`config.mk`:
```
export PLATFORM = ihp-sg13g2
export DESIGN_NAME = ex_mem_cplt
export DESIGN_NICKNAME = d
export VERILOG_FILES = /design/src/rtl/ex_mem_cplt.sv
export SDC_FILE = /design/constraint.sdc
export NUM_CORES = 1
export LEC_CHECK = 0
export ABC_AREA = 1
export BUFFER_PORTS_ARGS = -buffer_cell sg13g2_buf_4
export CELL_PAD_IN_SITES_DETAIL_PLACEMENT = 0
export CELL_PAD_IN_SITES_GLOBAL_PLACEMENT = 1
export CORE_MARGIN = 22
export CORE_UTILIZATION = 38
export CTS_BUF_LIST = sg13g2_buf_8 sg13g2_buf_16
export CTS_CLUSTER_SIZE = 8
export DETAILED_ROUTE_END_ITERATION = 16
export PLACE_DENSITY = 0.9
export SKIP_LAST_GASP = 1
export SLEW_MARGIN = 15
export SYNTH_ARGS = -nofsm -noshare
export SYNTH_HDL_FRONTEND = slang
export SYNTH_SLANG_ARGS = --single-unit
```
`constraint.sdc`:
```
create_clock -name clock -period 1 [get_ports clock]
set_input_delay 0.15 -clock clock [delete_from_list [all_inputs] [get_ports clock]]
set_output_delay 0.15 -clock clock [all_outputs]
set_load 0.02 [all_outputs]
```
`src/rtl/ex_mem_cplt.sv`:
```
// ex_mem_cplt: EX2 memory completion stage.
// Takes one load/store from EX1 and presents it on the bus until the bus answers.
// Completed loads are extended to 64 bits and written back through a one-cycle registered
// slot. A bus fault parks the stage in FLT until reset.
// Optional feature: define JX2_EX2_TIMEOUT_EN to turn a request that has been waiting for
// 255 cycles into a fault.
module ex_mem_cplt (
    input  logic        clock,
    input  logic        reset,
    input  logic [4:0]  exMemOpm,
    input  logic [31:0] exMemAddr,
    input  logic [63:0] exMemData,
    input  logic [5:0]  exHeldIdRn,
    input  logic        exHold,
    input  logic [1:0]  busOK,
    input  logic [63:0] busDataIn,
    output logic [4:0]  busOpm,
    output logic [31:0] busAddr,
    output logic [63:0] busDataOut,
    output logic [5:0]  regIdRn2,
    output logic [63:0] regValRn2,
    output logic        ex2Hold,
    output logic        ex2Fault
);

    localparam logic [5:0] Zzr       = 6'h3F;
    localparam logic [1:0] BusReady  = 2'b00;
    localparam logic [1:0] BusOk     = 2'b01;
    localparam logic [1:0] BusHold   = 2'b10;
    localparam logic [1:0] BusFault  = 2'b11;
    localparam logic [1:0] KindLoad  = 2'b01;

    typedef enum logic [1:0] {StIdle, StReq, StFlt} state_e;

    state_e      state_q, state_d;
    logic [4:0]  opm_q, opm_d;
    logic [31:0] addr_q, addr_d;
    logic [63:0] data_q, data_d;
    logic [5:0]  id_q, id_d;
    logic [5:0]  wb_id_q, wb_id_d;
    logic [63:0] wb_val_q, wb_val_d;
    logic        fault_q, fault_d;

    logic        ex_valid;
    logic        load_new;
    logic        tmo_hit;
    logic [1:0]  bus_rsp;

    assign ex_valid = (exMemOpm[4:3] != 2'b00) && !exHold;

    // Right-aligned bus data extended by access size; mode[2] selects zero-extension.
    function automatic logic [63:0] load_extend(input logic [2:0] mode, input logic [63:0] raw);
        logic [63:0] res;
        unique case (mode[1:0])
            2'b00:   res = {{56{raw[7]  & ~mode[2]}}, raw[7:0]};
            2'b01:   res = {{48{raw[15] & ~mode[2]}}, raw[15:0]};
            2'b10:   res = {{32{raw[31] & ~mode[2]}}, raw[31:0]};
            default: res = raw;
        endcase
        return res;
    endfunction

`ifdef JX2_EX2_TIMEOUT_EN
    logic [7:0] tmo_q, tmo_d;

    // An OK arriving on the expiry cycle still completes normally.
    assign tmo_hit = (state_q == StReq) && (tmo_q == 8'hFF) && (busOK != BusOk);

    // Wait counter: cleared on every REQ entry, counts cycles spent waiting on the bus.
    always_comb begin
        tmo_d = tmo_q;
        if (load_new) begin
            tmo_d = 8'd0;
        end else if (state_q == StReq && (bus_rsp == BusReady || bus_rsp == BusHold)) begin
            tmo_d = tmo_q + 8'd1;
        end
    end

    // Wait counter register.
    always_ff @(posedge clock) begin
        if (reset) begin
            tmo_q <= 8'd0;
        end else begin
            tmo_q <= tmo_d;
        end
    end
`else
    assign tmo_hit = 1'b0;
`endif

    assign bus_rsp = tmo_hit ? BusFault : busOK;

    // FSM next state, request latch and writeback slot.
    always_comb begin
        state_d  = state_q;
        opm_d    = opm_q;
        addr_d   = addr_q;
        data_d   = data_q;
        id_d     = id_q;
        wb_id_d  = Zzr;
        wb_val_d = 64'd0;
        fault_d  = 1'b0;
        load_new = 1'b0;

        unique case (state_q)
            StIdle: begin
                if (ex_valid) begin
                    load_new = 1'b1;
                    state_d  = StReq;
                end
            end
            StReq: begin
                unique case (bus_rsp)
                    BusOk: begin
                        if (opm_q[4:3] == KindLoad) begin
                            wb_id_d  = id_q;
                            wb_val_d = load_extend(opm_q[2:0], busDataIn);
                        end
                        // A new op offered in the OK cycle starts without a bubble.
                        if (ex_valid) begin
                            load_new = 1'b1;
                        end else begin
                            state_d = StIdle;
                        end
                    end
                    BusFault: begin
                        state_d = StFlt;
                        fault_d = 1'b1;
                    end
                    default: begin
                        state_d = StReq;
                    end
                endcase
            end
            StFlt: begin
                state_d = StFlt;
            end
            default: begin
                state_d = StIdle;
            end
        endcase

        if (load_new) begin
            opm_d  = exMemOpm;
            addr_d = exMemAddr;
            data_d = exMemData;
            id_d   = exHeldIdRn;
        end
    end

    // State and registered outputs.
    always_ff @(posedge clock) begin
        if (reset) begin
            state_q  <= StIdle;
            opm_q    <= 5'd0;
            addr_q   <= 32'd0;
            data_q   <= 64'd0;
            id_q     <= Zzr;
            wb_id_q  <= Zzr;
            wb_val_q <= 64'd0;
            fault_q  <= 1'b0;
        end else begin
            state_q  <= state_d;
            opm_q    <= opm_d;
            addr_q   <= addr_d;
            data_q   <= data_d;
            id_q     <= id_d;
            wb_id_q  <= wb_id_d;
            wb_val_q <= wb_val_d;
            fault_q  <= fault_d;
        end
    end

    // Bus request is only asserted in REQ; stall whenever the op cannot complete this cycle.
    always_comb begin
        busOpm     = (state_q == StReq) ? opm_q : 5'd0;
        busAddr    = addr_q;
        busDataOut = data_q;
        regIdRn2   = wb_id_q;
        regValRn2  = wb_val_q;
        ex2Fault   = fault_q;
        ex2Hold    = (state_q == StFlt) || ((state_q == StReq) && (bus_rsp != BusOk));
    end

endmodule

```
## Word level (Yosys, flattened, before mapping)

Cells that the tools add are included.

| operators by class | value |
|---|---|
| $add $sub $neg | 0 |
| multipliers | 0 |
| divide/modulo/power cells | 0 |
| order comparisons | 0 |
| equality and inequality tests | 10 |
| shifts and indexed selects | 0 |
| mux-type cells | 10 |
| bitwise operators | 7 |
| reduce and logical (&&, ||, !) cells | 10 |

Operators by type and width:

| kind | count |
|---|---|
| $pmux 64 s3 | 1 |
| $eq 2x1->1 const B | 4 |
| $eq 2x2->1 const B | 3 |
| $pmux 2 s3 | 1 |
| $mux 5 | 1 |
| $logic_not 2->1 | 2 |
| $mux 2 | 2 |
| $not 1->1 | 4 |
| $pmux 2 s2 | 1 |
| $reduce_or 4->1 | 1 |
| $and 1x1->1 | 3 |
| $mux 1 | 3 |
| $ne 3x3->1 const B | 1 |
| $logic_and 1x1->1 | 2 |
| $ne 2x1->1 const B | 1 |
| $ne 2x2->1 const B | 1 |
| $pmux 1 s2 | 1 |
| $reduce_and 2->1 | 1 |
| $reduce_bool 2->1 | 1 |
| $reduce_or 2->1 | 1 |
| $logic_not 1->1 | 1 |
| $logic_or 1x1->1 | 1 |

| word-level totals | value |
|---|---|
| register bits | 180 |
| latch bits | 0 |
| RAM bits | 0 |
| bits in read-only memories | 0 |
| input port bits | 176 |
| output and inout bits | 173 |
| memories | 0 |

## Depth between registers and ports, before layout

Gate-level depths: netlist (run 1).

| logic depth | value |
|---|---|
| depth in word-level cells | 5 |
| depth in mapped cells | 9 |

## Least setup slack after synthesis (run 1)

Ideal clock, no wire load.

| timing | value |
|---|---|
| path kind | register -> register |
| from | reg state_q[1] |
| to | reg wb_val_q[22], in the netlist regValRn2[22] |
| library setup time | 0.120 ns |
| arrival | 0.871 ns |
| slack | 0.009 ns |
| stages on the path, launching flop included | 9 |
| period minus slack after synthesis | 0.991 ns |
| path through | dfrbpq_1 > inv_4 > nand2_2 > nor2_2 > nor2b_2 > buf_8 > inv_16 > buf_8 > nor2_2 |

| on the way | value |
|---|---|
| word-level cells in the longest chain between the ends | 3 |

RTL lines:

| what | RTL line | RTL |
|---|---|---|
| from (decl) | 35 | `state_e state_q, state_d;` |
| from (signal assigned) | 154 | `state_q <= StIdle;` |
| from (signal assigned) | 163 | `state_q <= state_d;` |
| $eq 2x1->1 | 105 | `unique case (state_q)` |
| $not 1->1 (no source line) | n/a |  |
| $reduce_or 4->1 (no source line) | n/a |  |
| to (signal assigned) | 169 | `wb_val_q <= wb_val_d;` |
| to (decl) | 41 | `logic [63:0] wb_val_q, wb_val_d;` |

No other way between the ends.
A chain may end at the register's enable or synchronous reset.

## Worst setup path in the final report (run 1)

| timing | value |
|---|---|
| from | reg state_q[1] |
| to | out ex2Hold |

| on the way | value |
|---|---|
| word-level cells in the longest chain between the ends | 3 |

RTL lines:

| what | RTL line | RTL |
|---|---|---|
| $eq 2x1->1 | 182 | `ex2Hold = (state_q == StFlt) \|\| ((state_q == StReq) && (bus_rsp != BusOk));` |
| $logic_and 1x1->1 | 182 |  |
| $logic_or 1x1->1 (*) | 182 |  |
| to (decl) | 22 | `output logic ex2Hold,` |

Every way passes the cells marked *; elsewhere a longest branch is shown, timed or not.

==> results of run 1 <==
power by group:
group	internal, W	switching [W]
Clock	0.00478	0.00239
Combinational	0.00165	0.00143
Sequential	0.0102	0.000184
state kept, by name, summed over array words and instances, names as in the netlist:
name	flops
busDataOut	64
regValRn2	64
busAddr	32
id_q	6
regIdRn2	6
opm_q	5
state_q	2
ex2Fault	1
tightest hold or removal path: cells and delay by family:
family | cells | cell delay (ns)
buf+inv | 3 | 0.15
simple gates | 1 | 0.06
layout make-up:
cell class | instances | area [µm²]
Tie cell | 180 | 1306
Sequential cell | 180 | 8825
Inverter | 113 | 656.8
Fill cell | 2155 | 16200
Multi-Input combinational cell | 611 | 5735
Clock inverter | 12 | 65.32
Clock buffer | 49 | 1504
Timing Repair Buffer | 555 | 8134
repair_timing:
item	4_1_cts	5_1_grt
setup buffers	16	5
hold buffers	38	0
endpoints found under the setup margin	117	182
resized for setup	41	35
endpoints found under the hold margin	39	0
pin swaps	7	8
layer usage:
| layer | share of wire | track usage |
|---|---|---|
| Metal4 | 0.0069 | 0.0001357 |
| Metal5 | 0 | 0 |
| Metal2 | 0.53 | 0.2125 |
| Metal3 | 0.46 | 0.1530 |
metrics by stage:
step / util / setup WS [ns] / instance area, µm²
6_report: 0.6182 / -0.1595 / 26230
3_5_place_dp: 0.5513 / -0.2864 / 23390
2_1_floorplan: - / 0.009359 / 17780
3_3_place_gp: 0.5506 / -0.1249 / 23360
4_1_cts: 0.6120 / -0.1880 / 25960
5_1_grt: 0.6182 / -0.2244 / 26230
how the worst max path moves through the flow:
stage / start / to / slack [ns]
2_1_floorplan: state_q[1] / regValRn2[22] / 0.009
3_3_place_gp: exMemOpm[4] / busDataOut[40] / -0.12
3_5_place_dp: exMemOpm[4] / busDataOut[35] / -0.29
4_1_cts: state_q[1] / ex2Hold / -0.19
5_1_grt: state_q[1] / ex2Hold / -0.22
6_report: state_q[1] / ex2Hold / -0.16
synth_stat cells (12+ instances only):
cell type    n
nor2_2     209
dfrbpq_1   180
nand3_1    115
inv_1      111
nand2_1    108
nor2_1      55
nor2b_1     39
nor3_1      32
a21oi_1     25
buf_1       18
buf_16      15
buf_2       13
buf_4       12
logic make-up (layout without fill, tap and decap cells):
logic type	count (synthesis)	after routing	share of synthesized area
AND/OR/NAND/NOR	584	584	0.3291
buffers and inverters	181	729	0.1206
AO/OA/AOI/OAI	27	27	0.01486
other	1	180	0.0004403
flip-flops	180	180	0.5349
==> key figures, run 1 <==
Routing
  • Via count: 7988
  • Final ANT Viol Nets: 0
  • Metal4 wire length: 304 µm
  • Metal2 Routed Length: 23.20 mm
  • Routed wire length: 43.86 mm
  • Routed wl Metal3: 20.36 mm
  • Via density: 4.699
  • Post-route DRC: 0
  • Initial DRC count: 344
  • Routed WL per cell: 25.80 µm
  • 1st-pass router iterations: 4

GRT
  • Initial antenna violation count: 0
  • Global-route usage over all layers: 0.08994
  • First-pass GRT wire length: 64.81 mm
  • Pin count of the biggest net entering global routing: 17
  • Vias in the first global route: 8771
  • Gr ovfl total: 0

Pwr
  • Max IR drop VDD: 11.21 mV
  • Pwr Density: 786.0 nW/µm²
  • Tot Pwr: 0.02061 W
  • P_leak: 1260 nW

Worst setup path
  • Nature of the critical path startpoint: flip-flop
  • Reg2reg start: state_q[1]
  • CP cell instances: inv_4 -> nand2_2 -> buf_2 -> o21ai_1 -> buf_4
  • Maximum fanout along the worst path: 4
  • Critical path type: reg -> out
  • Buffers & Inverters on Critical Path: 3
  • CP endpoint kind: primary output
  • FF-to-FF setup slack: -0.10 ns
  • Worst Path Required: 0.85 ns
  • WP data arrival: 1.01 ns
  • Worst r2r dst: busDataOut[14]
  • CP top delay family: buffers and inverters
  • CP max-delay cell: dfrbpq_2
  • Slowest stage delay, CP: 0.19 ns
  • R2R depth: 8
  • WP depth: 5

Hold path
  • Hold path start: busOK[1]
  • Hold depth: 4
  • Endpoint, Worst Hold: ex2Fault
  • Hold Path Class: in -> reg

Synthesis
  • Post-synth top area share: 0.5349
  • Syn Inst Count: 973
  • Top cells by area, synth: dfrbpq_1 53%, nor2_2 14%, nand3_1 6.3%
  • Register area share after synthesis: 0.5349
  • Biggest area consumer among synthesized cells: dfrbpq_1
  • Synth unique cells: 23
  • Yosys reg bits: 180
  • Post-Syn Area: 16480 µm²
  • Synthesized area per cell: 16.94 µm²
  • Ys flop type: dfrbpq_1
  • Yosys warnings: 1

CTS
  • H-tree depth: 5
  • CTS max path bufs: 3
  • Worst skew pair latency: 0.37 ns
  • Clk slew on worst S/H paths: 0.03 ns
  • TritonCTS clock tree: done
  • CTS Buf Count: 49
  • Clock Tree Root: buf_8
  • Sink Count: 180

STA
  • Max Slew Vio Count: 0
  • RSZ-0062 raised after global routing: yes
  • Hold Slack: 0.02231 ns
  • Post-route clock period utilization: 1.159
  • Tightest Pin Transition: 0.2284 ns
  • Max-fanout violation count: 1
  • Setup TNS: -6.279 ns
  • Final Hold Viols: 0
  • FMAX: 862.5 MHz
  • Post-route minimum period: 1.159 ns
  • Setup violators final: 129
  • Max-slew headroom: 0.9089
  • Final WS setup: -0.1595 ns
  • Final Skew: 0.008959 ns

Final layout
  • Share of layout cells above drive strength 1: 0.4318
  • Final nets: 1866
  • Commonest non-fill, non-tap cell in the layout: buf_4
  • Area grow syn2layout: 59.11%
  • Most frequent cells in the layout: 356 x buf_4, 224 x nor2_2, 180 x tiehi
  • Post-route insts no fill: 1700
  • Inserted Diodes: 0

Placement
  • Post-DP HPWL: 35.12 mm
  • Port bufs: 348
  • Placed insts: 1583
  • Routability congestion estimate: 0.6266

Floorplan
  • Horiz. Die Dim: 252.3 µm
  • Die area: 63640 µm²
  • # IOs: 349
  • N_taps: 0
  • Die Ht: 252.3 µm
  • # rows: 54
  • Initial core utilization: 0.3885
  • Core Area: 42420 µm²

Run status
  • Failing checks: max-fanout violations, negative setup slack
  • Status: finished with violations

Flow run
  • Max cap viols: 0
Note: power is estimated with default switching activity, not from simulation.
==> run 2: changes to the inputs <==
--- a/config.mk
+++ b/config.mk
@@ -7,7 +7,7 @@
 export LEC_CHECK = 0
 export ABC_AREA = 1
 export BUFFER_PORTS_ARGS = -buffer_cell sg13g2_buf_4
-export CELL_PAD_IN_SITES_DETAIL_PLACEMENT = 0
+export CELL_PAD_IN_SITES_DETAIL_PLACEMENT = 1
 export CELL_PAD_IN_SITES_GLOBAL_PLACEMENT = 1
 export CORE_MARGIN = 22
 export CORE_UTILIZATION = 38
==> key figures, run 2 (synthesized netlist as in run 1, its figures left out) <==
Run status
  • Status: finished with violations (unchanged)
  • Failing checks: max-fanout violations, negative setup slack (unchanged)

Hold path
  • Hold Path Class: in -> reg (unchanged)

Floorplan
  • Initial core utilization: 0.3885 (unchanged)
  • Die Ht: 252.3 µm (unchanged)
  • Horiz. Die Dim: 252.3 µm (unchanged)
  • Die area: 63640 µm² (unchanged)
  • N_taps: 0 (unchanged)
  • # IOs: 349 (unchanged)
  • # rows: 54 (unchanged)
  • Core Area: 42420 µm² (unchanged)

Routing
  • Final ANT Viol Nets: 0 (unchanged)
  • Via count: 8754 (was 7988)
  • Routed wire length: 57.02 mm (was 43.86 mm)
  • Initial DRC count: 397 (was 344)
  • Post-route DRC: 0 (unchanged)
  • Via density: 5.072 (was 4.699)
  • Routed WL per cell: 33.04 µm (was 25.80 µm)
  • Routed wl Metal3: 23.30 mm (was 20.36 mm)
  • Metal2 Routed Length: 32.43 mm (was 23.20 mm)
  • 1st-pass router iterations: 4 (unchanged)
  • Metal4 wire length: 1.292 mm (was 304 µm)

Worst setup path
  • Critical path type: reg -> reg (was reg -> out)
  • CP max-delay cell: dfrbpq_2 (unchanged)
  • Critical Path End: busAddr[13] (was ex2Hold)
  • Worst r2r dst: busAddr[13] (was busDataOut[14])
  • CP cell instances: buf_2 -> buf_1 -> a21oi_1 -> buf_4 -> buf_4 -> nand3_1 -> nand2_1 -> nor2_2 (was inv_4 -> nand2_2 -> buf_2 -> o21ai_1 -> buf_4)
  • Slowest stage delay, CP: 0.20 ns (was 0.19 ns)
  • CP endpoint kind: flip-flop (was primary output)
  • WP data arrival: 1.45 ns (was 1.01 ns)
  • Crit path from: state_q[1] (unchanged)
  • Worst Path Required: 1.25 ns (was 0.85 ns)
  • Reg2reg start: state_q[1] (unchanged)
  • R2R depth: 8 (unchanged)
  • Nature of the critical path startpoint: flip-flop (unchanged)
  • FF-to-FF setup slack: -0.19 ns (was -0.10 ns)
  • Maximum fanout along the worst path: 8 (was 4)
  • Worst path most repeated cell: buf_4

CTS
  • Sink Count: 180 (unchanged)
  • Clock Tree Root: buf_8 (unchanged)
  • Worst skew pair latency: 0.38 ns (was 0.37 ns)
  • H-tree depth: 5 (unchanged)
  • CTS Buf Count: 49 (unchanged)
  • Clk slew on worst S/H paths: 0.03 ns (about the same)
  • TritonCTS clock tree: done (unchanged)
  • CTS max path bufs: 3 (unchanged)

Final layout
  • Post-route insts no fill: 1726 (was 1700)
  • Most frequent cells in the layout: 356 x buf_4, 245 x nor2_2, 180 x tiehi (was 356 x buf_4, 224 x nor2_2, 180 x tiehi)
  • Commonest non-fill, non-tap cell in the layout: buf_4 (unchanged)
  • Final instance area: 27440 µm² (was 26230 µm²)
  • Reg area: 8825 µm² (unchanged)
  • Final nets: 1892 (was 1866)
  • Share of layout cells above drive strength 1: 0.4820 (was 0.4318)
  • Area occupied by multi-input gates: 6122 µm² (was 5735 µm²)
  • # fillers: 2677 (was 2155)
  • Area grow syn2layout: 66.45% (was 59.11%)
  • Inserted Diodes: 0 (unchanged)

Placement
  • Post-DP HPWL: 39.40 mm (was 35.12 mm)
  • Placed inst area: 23390 µm² (unchanged)
  • Placed insts: 1583 (unchanged)
  • Routability congestion estimate: 0.6266 (unchanged)
  • Pre-CTS setup slack: -0.2845 ns (was -0.2864 ns)
  • Port bufs: 348 (unchanged)

STA
  • Max-slew headroom: 0.8892 (was 0.9089)
  • FMAX: 839.5 MHz (was 862.5 MHz)
  • Post-route clock period utilization: 1.191 (was 1.159)
  • Hold Slack: 0.03898 ns (was 0.02231 ns)
  • Max-fanout violation count: 1 (unchanged)
  • Max Slew Vio Count: 0 (unchanged)
  • Final Skew: 0.01621 ns (was 0.008959 ns)
  • Tightest Pin Transition: 0.2779 ns (was 0.2284 ns)
  • Setup TNS: -19.34 ns (was -6.279 ns)
  • Setup violators final: 175 (was 129)
  • Final Hold Viols: 0 (unchanged)
  • RSZ-0062 raised after global routing: yes (unchanged)
  • Post-route minimum period: 1.191 ns (was 1.159 ns)
  • Final WS setup: -0.1911 ns (was -0.1595 ns)

GRT
  • First-pass GRT wire length: 78.80 mm (was 64.81 mm)
  • Pin count of the biggest net entering global routing: 17 (unchanged)
  • Initial antenna violation count: 0 (unchanged)
  • Vias in the first global route: 9305 (was 8771)
  • Global-route usage over all layers: 0.1108 (was 0.08994)
  • Gr ovfl total: 0 (unchanged)

Flow run
  • Max cap viols: 0 (unchanged)

Pwr
  • P_leak: 1025 nW (was 1260 nW)
  • Max IR drop VDD: 16.56 mV (was 11.21 mV)
  • Pwr Density: 777.3 nW/µm² (was 786.0 nW/µm²)
[run 2: through the flow]
| stage | utilization | power (W) |
|---|---|---|
| 6_report | 0.6467 | 0.02133 |
| 5_1_grt | 0.6467 | 0.02198 |
| 4_1_cts | 0.6270 | 0.02087 |
| 3_5_place_dp | 0.5513 | 0.01327 |
| 3_3_place_gp | 0.5506 | 0.01316 |
| 2_1_floorplan | - | 0.01198 |
[run 2: final cells by class]
cell class                 instances  share of cell area
clock buffer                      49             0.05482
clock inverter                    12            0.002381
inverter                         113             0.02381
multi-input combinational        611              0.2231
sequential                       180              0.3217
tie                              180             0.04761
timing repair buffer             581              0.3266
[run 2: worst min-delay path by stage]
stage | slack (ns) | cells past startpoint | startpoint | to
floorplan | 0.20 | 1 | reset | state_q[0]
global placement | 0.27 | 1 | id_q[4] | regIdRn2[4]
detailed placement | 0.27 | 1 | id_q[0] | regIdRn2[0]
CTS | 0.003 | 4 | busOK[1] | ex2Fault
global route | 0.02 | 5 | exMemData[6] | busDataOut[6]
finish | 0.04 | 4 | busOK[1] | ex2Fault
[run 2: routing by layer]
metal	part of all wire	vias to the layer above	GRT usage
Metal2	0.57	4167	0.2910
Metal3	0.41	141	0.1644
Metal5	0	-	0
Metal1	-	4446	-
Metal4	0.023	0	0.001832
[run 2: power breakdown]
group	switching, W	internal, W	total [W]
sequential	0.000196	0.0102	0.0104
clock	0.00255	0.00479	0.00734
combinational	0.00169	0.00191	0.00360
[run 2: worst max-delay path: cells and delay by family, from the launching register on]
kind            cells  cell delay, ns
compound gates      1            0.17
buf+inv             4            0.47
flops               1            0.20
simple gates        3            0.25
[run 2: repair_timing]
action	in CTS	in global routing
resized for setup	105	100
hold buffers	37	1
pin swaps	58	38
cloned	0	0
endpoints found under the setup margin	159	184
endpoints found under the hold margin	38	1
setup buffers	33	14
==> run 3: changes to the inputs <==
--- a/config.mk
+++ b/config.mk
@@ -10,11 +10,11 @@
 export CELL_PAD_IN_SITES_DETAIL_PLACEMENT = 1
 export CELL_PAD_IN_SITES_GLOBAL_PLACEMENT = 1
 export CORE_MARGIN = 22
-export CORE_UTILIZATION = 38
+export CORE_UTILIZATION = 40
 export CTS_BUF_LIST = sg13g2_buf_8 sg13g2_buf_16
 export CTS_CLUSTER_SIZE = 8
 export DETAILED_ROUTE_END_ITERATION = 16
-export PLACE_DENSITY = 0.9
+export PLACE_DENSITY = 0.93
 export SKIP_LAST_GASP = 1
 export SLEW_MARGIN = 15
 export SYNTH_ARGS = -nofsm -noshare
==> key figures, run 3 (synthesized netlist as in run 1, its figures left out) <==
Run status
  • Status: finished with violations (unchanged)
  • Failing checks: max-fanout violations, negative setup slack (unchanged)

CTS
  • Clock Tree Root: buf_8 (unchanged)
  • Clk slew on worst S/H paths: 0.03 ns (about the same)
  • CTS Buf Count: 49 (unchanged)
  • TritonCTS clock tree: done (unchanged)
  • Sink Count: 180 (unchanged)
  • H-tree depth: 5 (unchanged)
  • Worst skew pair latency: 0.37 ns (was 0.38 ns)
  • CTS max path bufs: 3 (unchanged)

STA
  • Max-slew headroom: 0.9190 (was 0.8892)
  • Max-fanout violation count: 1 (unchanged)
  • Final Skew: 0.01074 ns (was 0.01621 ns)
  • Tightest Pin Transition: 0.2032 ns (was 0.2779 ns)
  • RSZ-0062 raised after global routing: yes (unchanged)
  • Max Slew Vio Count: 0 (unchanged)
  • FMAX: 831.0 MHz (was 839.5 MHz)
  • Post-route minimum period: 1.203 ns (was 1.191 ns)
  • Setup violators final: 178 (was 175)
  • Final Hold Viols: 0 (unchanged)
  • Final WS setup: -0.2034 ns (was -0.1911 ns)
  • Post-route clock period utilization: 1.203 (was 1.191)

Floorplan
  • Die Ht: 247 µm (was 252.3 µm)
  • # rows: 53 (was 54)
  • Initial core utilization: 0.4062 (was 0.3885)
  • Horiz. Die Dim: 247 µm (was 252.3 µm)
  • N_taps: 0 (unchanged)
  • # IOs: 349 (unchanged)
  • Die area: 61010 µm² (was 63640 µm²)
  • Core Area: 40580 µm² (was 42420 µm²)

Final layout
  • Final nets: 1886 (was 1892)
  • Commonest non-fill, non-tap cell in the layout: buf_4 (unchanged)
  • Reg area: 8823 µm² (was 8825 µm²)
  • Share of layout cells above drive strength 1: 0.4692 (was 0.4820)
  • Inserted Diodes: 0 (unchanged)
  • Final core area utilization: 0.6702 (was 0.6467)
  • # fillers: 2547 (was 2677)
  • Area occupied by multi-input gates: 5958 µm² (was 6122 µm²)
  • Area grow syn2layout: 64.99% (was 66.45%)
  • Post-route insts no fill: 1720 (was 1726)
  • Most frequent cells in the layout: 353 x buf_4, 247 x nor2_2, 180 x tiehi (was 356 x buf_4, 245 x nor2_2, 180 x tiehi)

GRT
  • Initial antenna violation count: 0 (unchanged)
  • Gr ovfl total: 0 (unchanged)
  • Pin count of the biggest net entering global routing: 17 (unchanged)
  • First-pass GRT wire length: 84.43 mm (was 78.80 mm)
  • Vias in the first global route: 9595 (was 9305)
  • Global-route usage over all layers: 0.1253 (was 0.1108)

Flow run
  • Max cap viols: 0 (unchanged)

Worst setup path
  • CP max-delay cell: dfrbpq_2 (unchanged)
  • WP data arrival: 1.05 ns (was 1.45 ns)
  • Maximum fanout along the worst path: 6 (was 8)
  • CP endpoint kind: primary output (was flip-flop)
  • Nature of the critical path startpoint: flip-flop (unchanged)
  • Slowest stage delay, CP: 0.19 ns (was 0.20 ns)
  • Critical path type: reg -> out (was reg -> reg)
  • CP top delay family: buffers and inverters (unchanged)
  • Worst Path Required: 0.85 ns (was 1.25 ns)
  • CP cell instances: inv_4 -> nand2_2 -> buf_8 -> buf_16 -> o21ai_1 -> buf_4 (was buf_2 -> buf_1 -> a21oi_1 -> buf_4 -> buf_4 -> nand3_1 -> nand2_1 -> nor2_2)
  • Buffers & Inverters on Critical Path: 4 (unchanged)

Placement
  • Routability congestion estimate: 0.6350 (was 0.6266)
  • Port bufs: 348 (unchanged)
  • Placed insts: 1588 (was 1583)
  • Post-DP HPWL: 39.28 mm (was 39.40 mm)

Routing
  • Via density: 5.234 (was 5.072)
  • Initial DRC count: 610 (was 397)
  • Post-route DRC: 0 (unchanged)
  • Via count: 9003 (was 8754)
  • Routed WL per cell: 34.32 µm (was 33.04 µm)
  • Routed wire length: 59.04 mm (was 57.02 mm)
  • 1st-pass router iterations: 5 (was 4)
  • Final ANT Viol Nets: 0 (unchanged)

Hold path
  • Hold Path Class: in -> reg (unchanged)

Pwr
  • Max IR drop VDD: 16.25 mV (was 16.56 mV)
  • P_leak: 914.4 nW (was 1025 nW)
  • Pwr Density: 779.9 nW/µm² (was 777.3 nW/µm²)
==> run 3: cell types whose count changed in the layout (fill, tap and decap cells not counted), moves of 3 or more <==
cell,change
a21oi_2,-14
a21oi_1,+14
nor2b_2,-6
nor3_2,-23
buf_8,-5
nor2b_1,+6
nor3_1,+23
buf_4,-3
nand2_1,-26
nand2_2,+26
==> run 3: per-layer routing <==
| layer | global-route usage | wire length (µm) |
|---|---|---|
| Metal4 | 0.002988 | 1728 |
| Metal2 | 0.3383 | 33510 |
| Metal3 | 0.1778 | 23800 |
| Metal5 | 0 | 2 |
==> run 3: cell type report <==
type | instances | share of cell area
repair buffers | 575 | 0.3268
flip-flops and latches | 180 | 0.3244
multi-input cells | 611 | 0.2191
clock buffers | 49 | 0.05531
tie cells | 180 | 0.04804
inverters | 113 | 0.02388
clock inverters | 12 | 0.002402
==> run 3: metrics by stage <==
step	setup WS, ns	TNS, ns	hold WS, ns	power (W)	area (µm²)
after global routing	-0.2879	-25.52	0.02192	0.02180	27200
after floorplan	0.009359	0	0.2027	0.01198	17780
after CTS	-0.2178	-5.337	0.004654	0.02093	26840
after detailed placement	-0.1826	-14.35	0.2757	0.01324	23360
after global placement	-0.1319	-9.505	0.2703	0.01313	23360
final	-0.2034	-14.42	0.04044	0.02121	27200
==> run 3: power by group <==
part	internal, W	switching (W)
registers	0.0102	0.000207
logic	0.00177	0.00171
clock network	0.00479	0.00255
==> run 3: path summary, 6_finish.rpt <==
path | start | end | slack [ns] | cells after the start
setup / recovery | state_q[1] | ex2Hold | -0.20 | 6
hold / removal | exMemData[63] | busDataOut[63] | 0.04 | 5
setup reg to reg | state_q[1] | busDataOut[59] | -0.15 | 10
hold reg to reg | id_q[5] | regIdRn2[5] | 0.29 | 1
==> run 3: timing repair <==
| item | CTS | global route |
|---|---|---|
| setup endpoints to repair | 143 | 185 |
| endpoints found under the hold margin | 39 | 0 |
| gates cloned | 0 | 0 |
| hold buffers | 38 | 0 |
| pin swaps | 63 | 17 |
| setup buffers | 22 | 14 |
| resized for setup | 131 | 49 |
==> run 3: tightest hold or removal path: cells and delay by family <==
family / cells / cell delay [ns]
buffers and inverters: 2 / 0.09
and+or+nand+nor: 3 / 0.15
